File: src/rtl/clock_step_ctrl_if.sv
// clock_step_ctrl_if: mode controls in, tick/status out; master drives controls, slave is the controller
interface clock_step_ctrl_if #(parameter int CNT_W = 16);
  logic hzX;
  logic run_sw;
  logic step_btn;
  logic halt_req;
  logic resume;
  logic tick;
  logic [1:0] state;
  logic halted;
  logic stalled;
  logic [CNT_W-1:0] tick_count;
  modport master(output hzX, run_sw, step_btn, halt_req, resume,
                 input tick, state, halted, stalled, tick_count);
  modport slave(input hzX, run_sw, step_btn, halt_req, resume,
                output tick, state, halted, stalled, tick_count);
endinterface

File: src/rtl/clock_step_ctrl.sv
// clock_step_ctrl: turns divided-clock rises into one-cycle CPU ticks (run/step/halt)
// Optional step_btn debounce when STEP_DEBOUNCE_EN is defined.
module clock_step_ctrl #(
  parameter int CNT_W = 16,
  parameter int STALL_LIMIT = 255,
  parameter int DEBOUNCE_CYCLES = 16
) (
  input logic clk,
  input logic rst,
  clock_step_ctrl_if.slave bus
);
  localparam int WD_W = $clog2(STALL_LIMIT + 1);
  typedef enum logic [1:0] {RUN = 2'b00, MANUAL = 2'b01, STEP = 2'b10, HALT = 2'b11} state_t;
  if (STALL_LIMIT < 1 || DEBOUNCE_CYCLES < 1) begin : g_bad_param
    $error("clock_step_ctrl: STALL_LIMIT and DEBOUNCE_CYCLES must be >= 1");
  end
  state_t cur, nxt;
  logic hz_prev, btn_q, press, rise, active;
  logic tick_q, tick_d, halted_q, stalled_q;
  logic [WD_W-1:0] wd, wd_d;
  logic [CNT_W-1:0] cnt;
  assign rise = bus.hzX & ~hz_prev;
  assign active = cur == RUN || cur == STEP;
`ifdef STEP_DEBOUNCE_EN
  localparam int DB_W = $clog2(DEBOUNCE_CYCLES + 1);
  logic [DB_W-1:0] db_cnt;
  // counter saturates so a long hold yields exactly one press
  always_ff @(posedge clk)
    if (!rst) begin
      btn_q <= 1'b0;
      db_cnt <= '0;
    end else begin
      btn_q <= bus.step_btn;
      db_cnt <= !btn_q ? '0 : db_cnt == DB_W'(DEBOUNCE_CYCLES) ? db_cnt : db_cnt + 1'b1;
    end
  assign press = btn_q && db_cnt == DB_W'(DEBOUNCE_CYCLES - 1);
`else
  logic btn_prev;
  always_ff @(posedge clk)
    if (!rst) begin
      btn_q <= 1'b0;
      btn_prev <= 1'b0;
    end else begin
      btn_q <= bus.step_btn;
      btn_prev <= btn_q;
    end
  assign press = btn_q & ~btn_prev;
`endif
  always_ff @(posedge clk)
    cur <= !rst ? MANUAL : nxt;
  always_comb
    nxt = bus.halt_req ? HALT :
          cur == HALT ? (bus.resume ? (bus.run_sw ? RUN : MANUAL) : HALT) :
          cur == MANUAL ? (bus.run_sw ? RUN : press ? STEP : MANUAL) :
          cur == STEP ? (rise ? MANUAL : bus.run_sw ? RUN : STEP) :
          (bus.run_sw ? RUN : MANUAL);
  always_comb begin
    tick_d = !bus.halt_req && rise && active;
    wd_d = active && !rise ? (wd == WD_W'(STALL_LIMIT) ? wd : wd + 1'b1) : '0;
  end
  always_ff @(posedge clk)
    if (!rst) begin
      hz_prev <= 1'b1;
      tick_q <= 1'b0;
      halted_q <= 1'b0;
      stalled_q <= 1'b0;
      wd <= '0;
      cnt <= '0;
    end else begin
      hz_prev <= bus.hzX;
      tick_q <= tick_d;
      halted_q <= nxt == HALT;
      stalled_q <= wd_d == WD_W'(STALL_LIMIT);
      wd <= wd_d;
      cnt <= cnt + CNT_W'(tick_d);
    end
  assign bus.tick = tick_q;
  assign bus.state = cur;
  assign bus.halted = halted_q;
  assign bus.stalled = stalled_q;
  assign bus.tick_count = cnt;
endmodule

File: src/flat_wrapper.sv
// flat-port wrapper written by rule: the top's interface ports become plain ports
module clock_step_ctrl_flat 
#(
  parameter int CNT_W = 16,
  parameter int STALL_LIMIT = 255,
  parameter int DEBOUNCE_CYCLES = 16
)
  (clk, rst, bus_hzX, bus_run_sw, bus_step_btn, bus_halt_req, bus_resume, bus_tick, bus_state, bus_halted, bus_stalled, bus_tick_count);
  clock_step_ctrl_if #(.CNT_W(CNT_W)) bus_i ();
  input logic clk;
  input logic rst;
  input wire logic [$bits(bus_i.hzX)-1:0] bus_hzX;
  input wire logic [$bits(bus_i.run_sw)-1:0] bus_run_sw;
  input wire logic [$bits(bus_i.step_btn)-1:0] bus_step_btn;
  input wire logic [$bits(bus_i.halt_req)-1:0] bus_halt_req;
  input wire logic [$bits(bus_i.resume)-1:0] bus_resume;
  output wire logic [$bits(bus_i.tick)-1:0] bus_tick;
  output wire logic [$bits(bus_i.state)-1:0] bus_state;
  output wire logic [$bits(bus_i.halted)-1:0] bus_halted;
  output wire logic [$bits(bus_i.stalled)-1:0] bus_stalled;
  output wire logic [$bits(bus_i.tick_count)-1:0] bus_tick_count;
  assign bus_i.hzX = bus_hzX;
  assign bus_i.run_sw = bus_run_sw;
  assign bus_i.step_btn = bus_step_btn;
  assign bus_i.halt_req = bus_halt_req;
  assign bus_i.resume = bus_resume;
  assign bus_tick = bus_i.tick;
  assign bus_state = bus_i.state;
  assign bus_halted = bus_i.halted;
  assign bus_stalled = bus_i.stalled;
  assign bus_tick_count = bus_i.tick_count;
  clock_step_ctrl #(.CNT_W(CNT_W), .STALL_LIMIT(STALL_LIMIT), .DEBOUNCE_CYCLES(DEBOUNCE_CYCLES)) u_core (.clk(clk), .rst(rst), .bus(bus_i));
endmodule
File: config.mk
export PLATFORM = asap7
export DESIGN_NAME = clock_step_ctrl_flat
export DESIGN_NICKNAME = d
export VERILOG_FILES = /design/src/rtl/clock_step_ctrl_if.sv /design/src/rtl/clock_step_ctrl.sv /design/src/flat_wrapper.sv
export SDC_FILE = /design/constraint.sdc
export NUM_CORES = 1
export LEC_CHECK = 0
export BUFFER_PORTS_ARGS = -buffer_cell BUFx2_ASAP7_75t_R
export CAP_MARGIN = 20
export CORE_UTILIZATION = 56
export CORNER = TC
export DETAILED_ROUTE_END_ITERATION = 10
export PLACE_DENSITY = 0.84
export SLEW_MARGIN = 10
export SYNTH_ARGS = -nofsm -noshare
export SYNTH_HDL_FRONTEND = slang
export SYNTH_SLANG_ARGS = --single-unit
File: constraint.sdc
# times in ps, capacitances in fF
create_clock -name clk -period 330 [get_ports clk]
set_input_delay 33 -clock clk [delete_from_list [all_inputs] [get_ports clk]]
set_output_delay 33 -clock clk [all_outputs]
set_load 5 [all_outputs]
== Word level (Yosys, flattened, before mapping) ==
Cells that the tools add are included.
W data, S select, Z words.

* Flip-flop bits (word level): 32
* Bits in latches: 0
* Bits in writable memories: 0
* ROM bits: 0
* Output and inout bits: 21
* Logic and storage cells: 40
* Memories kept: 0

* $add $sub $neg: 2
* $mul: 0
* Div/mod/pow operators: 0
* Order comparisons: 0
* Eq/ne operators: 6
* Shift operators: 0
* Mux-type cells: 12
* Bitwise logic cells: 4
* Reductions and logical operators: 7

{| class="wikitable"
|+ Operator list
! cell !! number
|-
| $mux W2 || 9
|-
| $add A16 B1 Y16 || 1
|-
| $eq A8 B8 Y1 const B || 2
|-
| $mux W8 || 2
|-
| $add A8 B1 Y8 const B || 1
|-
| $eq A2 B2 Y1 const B || 3
|-
| $logic_and A1 B1 Y1 || 3
|-
| $and A1 B1 Y1 || 2
|-
| $eq A2 B1 Y1 const B || 1
|-
| $logic_not A1 Y1 || 2
|-
| $logic_not A2 Y1 || 1
|-
| $not A1 Y1 || 2
|-
| $logic_or A1 B1 Y1 || 1
|-
| $mux W1 || 1
|}

== Depth between registers and ports, before layout ==
* Depth after elaboration: 8
* Depth in mapped cells: 6
* Gate-level depth less buffers: 4

== Worst setup path after synthesis ==
Ideal clock, no wire load.

* Path kind: register -> register
* From: reg u_core.cnt[0], in the netlist u_core.bus.tick_count[0]
* To: reg u_core.cnt[11], in the netlist u_core.bus.tick_count[11]
* Data arrival time: 226.1 ps
* Required time: 310.5 ps
* Setup slack: 84.4 ps
* Cell stages (with the launch flop): 5
* Path buffers: 0
* Path through: DFFHQNx1 -> INVx1 -> AND5x1 -> AND5x1 -> AO21x1

* Longest elaborated chain between the ends: 1

{| class="wikitable"
|+ Ends and longest elaborated chain
! item !! RTL line !! RTL
|-
| from (decl) || clock_step_ctrl.sv:21 || <nowiki>logic [CNT_W-1:0] cnt;</nowiki>
|-
| from (signal assigned) || clock_step_ctrl.sv:75 || <nowiki>cnt <= cnt + CNT_W'(tick_d);</nowiki>
|-
| $add A16 B1 Y16 || clock_step_ctrl.sv:75 ||
|}

Every way passes these cells.
A chain may end at the register's enable or synchronous reset.

== Final worst setup path ==
* From: reg u_core.cnt[5], in the netlist u_core.bus.tick_count[5]
* To: reg u_core.cnt[14], in the netlist u_core.bus.tick_count[14]

Same word-level chain as after synthesis.

==> results.md <==
* Least-Margin Pin Slew at 92.23 ps
* Sink Count at 32
* Max transition margin at 71.18%
* # DRC at 0
* Crit path DAT at 302 ps
* Switching part of the total power at 23.70%
* Antenna cells at 0
* Final setup violation count at 0
* Sequential share of power at 60.8%
* Max Cap Viol at 0
* #FFs+latches synth at 32
* Worst-path clk slew at 30 ps
* Syn_nets at 185
* Slowest stage delay, CP at 79 ps
* Nets@finish at 212
* Synth cell count leaders: DFFHQNx1, INVx1, OR3x1
* Minimum clock period at 254.9 ps
* CTS tree: done
* Synthesized area at 22.57 sq um
* Worst-path cell chain: OR4x1, OR3x1, OR3x1, OA211x2
* Post-synthesis simple-gate area fraction at 32.17%
* Final Hold Vio Count at 0
* Cell taking the most area after synthesis: DFFHQNx1
* Antenna Nets Post-Route at 0
* Status: completed
* First-pass GRT wire length at 649 microns
* H-tree depth at 2
* Vias at 1578
* Vias per cell at 6.287
* CP Capture Type: flop
* Number of fill cells at 213
* Synth top area share at 41.34%
* Slowest cell on crit path: DFFHQNx1
* Max layer used: M5
* Chip Width at 8.348 microns
* Synth Warn # at 1
* RePlAce Congestion at 0.4960
* Max Slew Vio Count at 0
* DRT M2 WL at 138 microns
* FMAX at 3.924 GHz
* Critical-path maximum fanout at 7
* Die Span Y at 8.348 microns
* Internal at 146.3 uW
* Count of cell types in the netlist at 30
* Clock buffer depth at 2
* Most used cell, CP: OR3x1
* Post-Syn Instances at 178
* XOR/XNOR share of the synthesized area at 3.553%
* Share of post-route cells with drive strength above 1 at 34.15%
* Worst Skew at 3.890 ps
* Async set-reset flop share out of synthesis at 0%
* WP data required at 377 ps
* Crit share post-route at 77.23%
* CTS Buf Count at 5
* DRT iter0 DRCs at 37
* Grt total ovfl at 0
* Area Growth Syn to Fin at 14.15%
* DRT Wirelength at 387 microns
* Global-route usage over all layers at 7.491%
* Worst hold margin at 5.392 ps
* Adder and majority gate portion of the synthesized area at 0%
* CTS root buffer: BUFx2
* Gate power share at 5.9%
* Core footprint at 39.23 sq um
* I/O Buffers at 27
* Largest family of logic cells by synthesized area: simple AND/OR/NAND/NOR gates
* WL per Instance at 1.542 microns
* Synth top area cells: DFFHQNx1, OR3x1, INVx1
* Worst vdd ir at 2.103 mV
* Drt pass-1 iters at 3
* HPWL after DPL at 295.6 microns
* Clock latency on the worst-skew pair at 51 ps
* Complex-gate fraction of the synthesized area at 13.50%
* Critical Path Start Type: flop
* Register area share after synthesis at 41.34%
* Top Ports at 28
* HP Class: in2reg
* Initial core utilization at 57.53%
* Clk pwr share at 33.4%
* Leak at 0.02315 uW
* Total net switching power at 45.47 uW
* DR WL M3 at 202 microns
* Avg Cell Area, Syn at 0.1268 sq um
* Largest net degree at the start of global routing at 28
* Die area at 69.69 sq um
* Num rows at 23
* CP Class: reg2reg
* Max reg flops at 16
* Power Density at 7446 nW/um^2
* Vias in the first global route at 1555
* TNS Setup at 0 ps
* Unrepaired setup endpoints after global routing: no
* Main synth FF type: DFFHQNx1
* Wire length on M4 at 27 microns
* Most common cell in the netlist: DFFHQNx1
-- kinds of logic after synthesis --
| logic type | Yosys count |
|---|---|
| AO/OA/AOI/OAI | 28 |
| XOR/XNOR | 5 |
| buffers and inverters | 38 |
| flip-flops | 32 |
| AND/OR/NAND/NOR | 75 |
-- power by group through the flow --
stage | clock [uW] | sequential, uW | combinational, uW
2_1_floorplan | 0 | 121 | 9.51
3_3_place_gp | 0 | 121 | 10.9
3_5_place_dp | 0 | 122 | 11.0
4_1_cts | 64.3 | 117 | 11.2
5_1_grt | 68.2 | 117 | 11.8
6_report | 64.0 | 117 | 11.3
-- cells in the final DEF, fill, tap and decap left out, types with 4 or more instances in the layout --
master and count:
AO21x1 7, OR3x1 16, INVx1 29, AND5x1 4, NOR2x1 7, DFFHQNx1 32
OAI21x1 6, NAND2x1 5, BUFx2 33, AND2x2 11, OA21x2 8, AND3x1 12
AND4x1 4, OR4x1 9
-- worst paths after layout --
kind | depth (start not counted) | start | endpoint | slack [ps]
max | 4 | u_core.bus.tick_count[5] | u_core.bus.tick_count[14] | 75
min | 2 | bus_hzX | u_core.hz_prev | 5
max reg2reg | 4 | u_core.bus.tick_count[5] | u_core.bus.tick_count[14] | 75
min reg2reg | 1 | u_core.bus.tick_count[7] | u_core.bus.tick_count[7] | 62
-- per-layer routing --
metal | vias to the layer above | GRT usage (%)
M1 | 655 | -
M2 | 832 | 13.53
M3 | 67 | 16.17
M4 | 24 | 3.569
M5 | 0 | 3.240
M6 | 0 | 0
M7 | - | 0
-- worst max-delay path, delay by kind of cell, from the launching register on --
family	cells	cell delay [ps]
and+or+nand+nor	3	136
DFF	1	79
AOI/OAI and AO/OA	1	35
-- what timing repair did --
item | 4_1_cts | 5_1_grt
setup buffers | 0 | 0
setup endpoints to repair | 0 | 0
hold buffers | 1 | 0
gates resized for setup | 0 | 0
hold endpoints to repair | 1 | 0
-- area by class of cell --
type | instances | area (sq um) | area share (%)
multi-input combinational | 108 | 11.11 | 43.12
sequential | 32 | 9.331 | 36.22
timing repair buffer | 28 | 2.041 | 7.923
inverter | 30 | 1.341 | 5.207
tap | 46 | 1.341 | 5.207
clock buffer | 7 | 0.5978 | 2.320
-- metrics by stage --
stage	cell area, sq um	util, %	setup WS (ps)	instances	power (uW)
2_1_floorplan	22.57	-	84.45	178	130.4
3_5_place_dp	25.09	63.95	76.52	243	132.6
6_report	25.76	65.66	75.14	251	191.8
5_1_grt	25.76	65.66	68.74	251	196.6
3_3_place_gp	25.09	63.95	82.23	243	132.3
4_1_cts	25.76	65.66	76.27	251	192.1
Note: power is estimated with default switching activity, not from simulation.
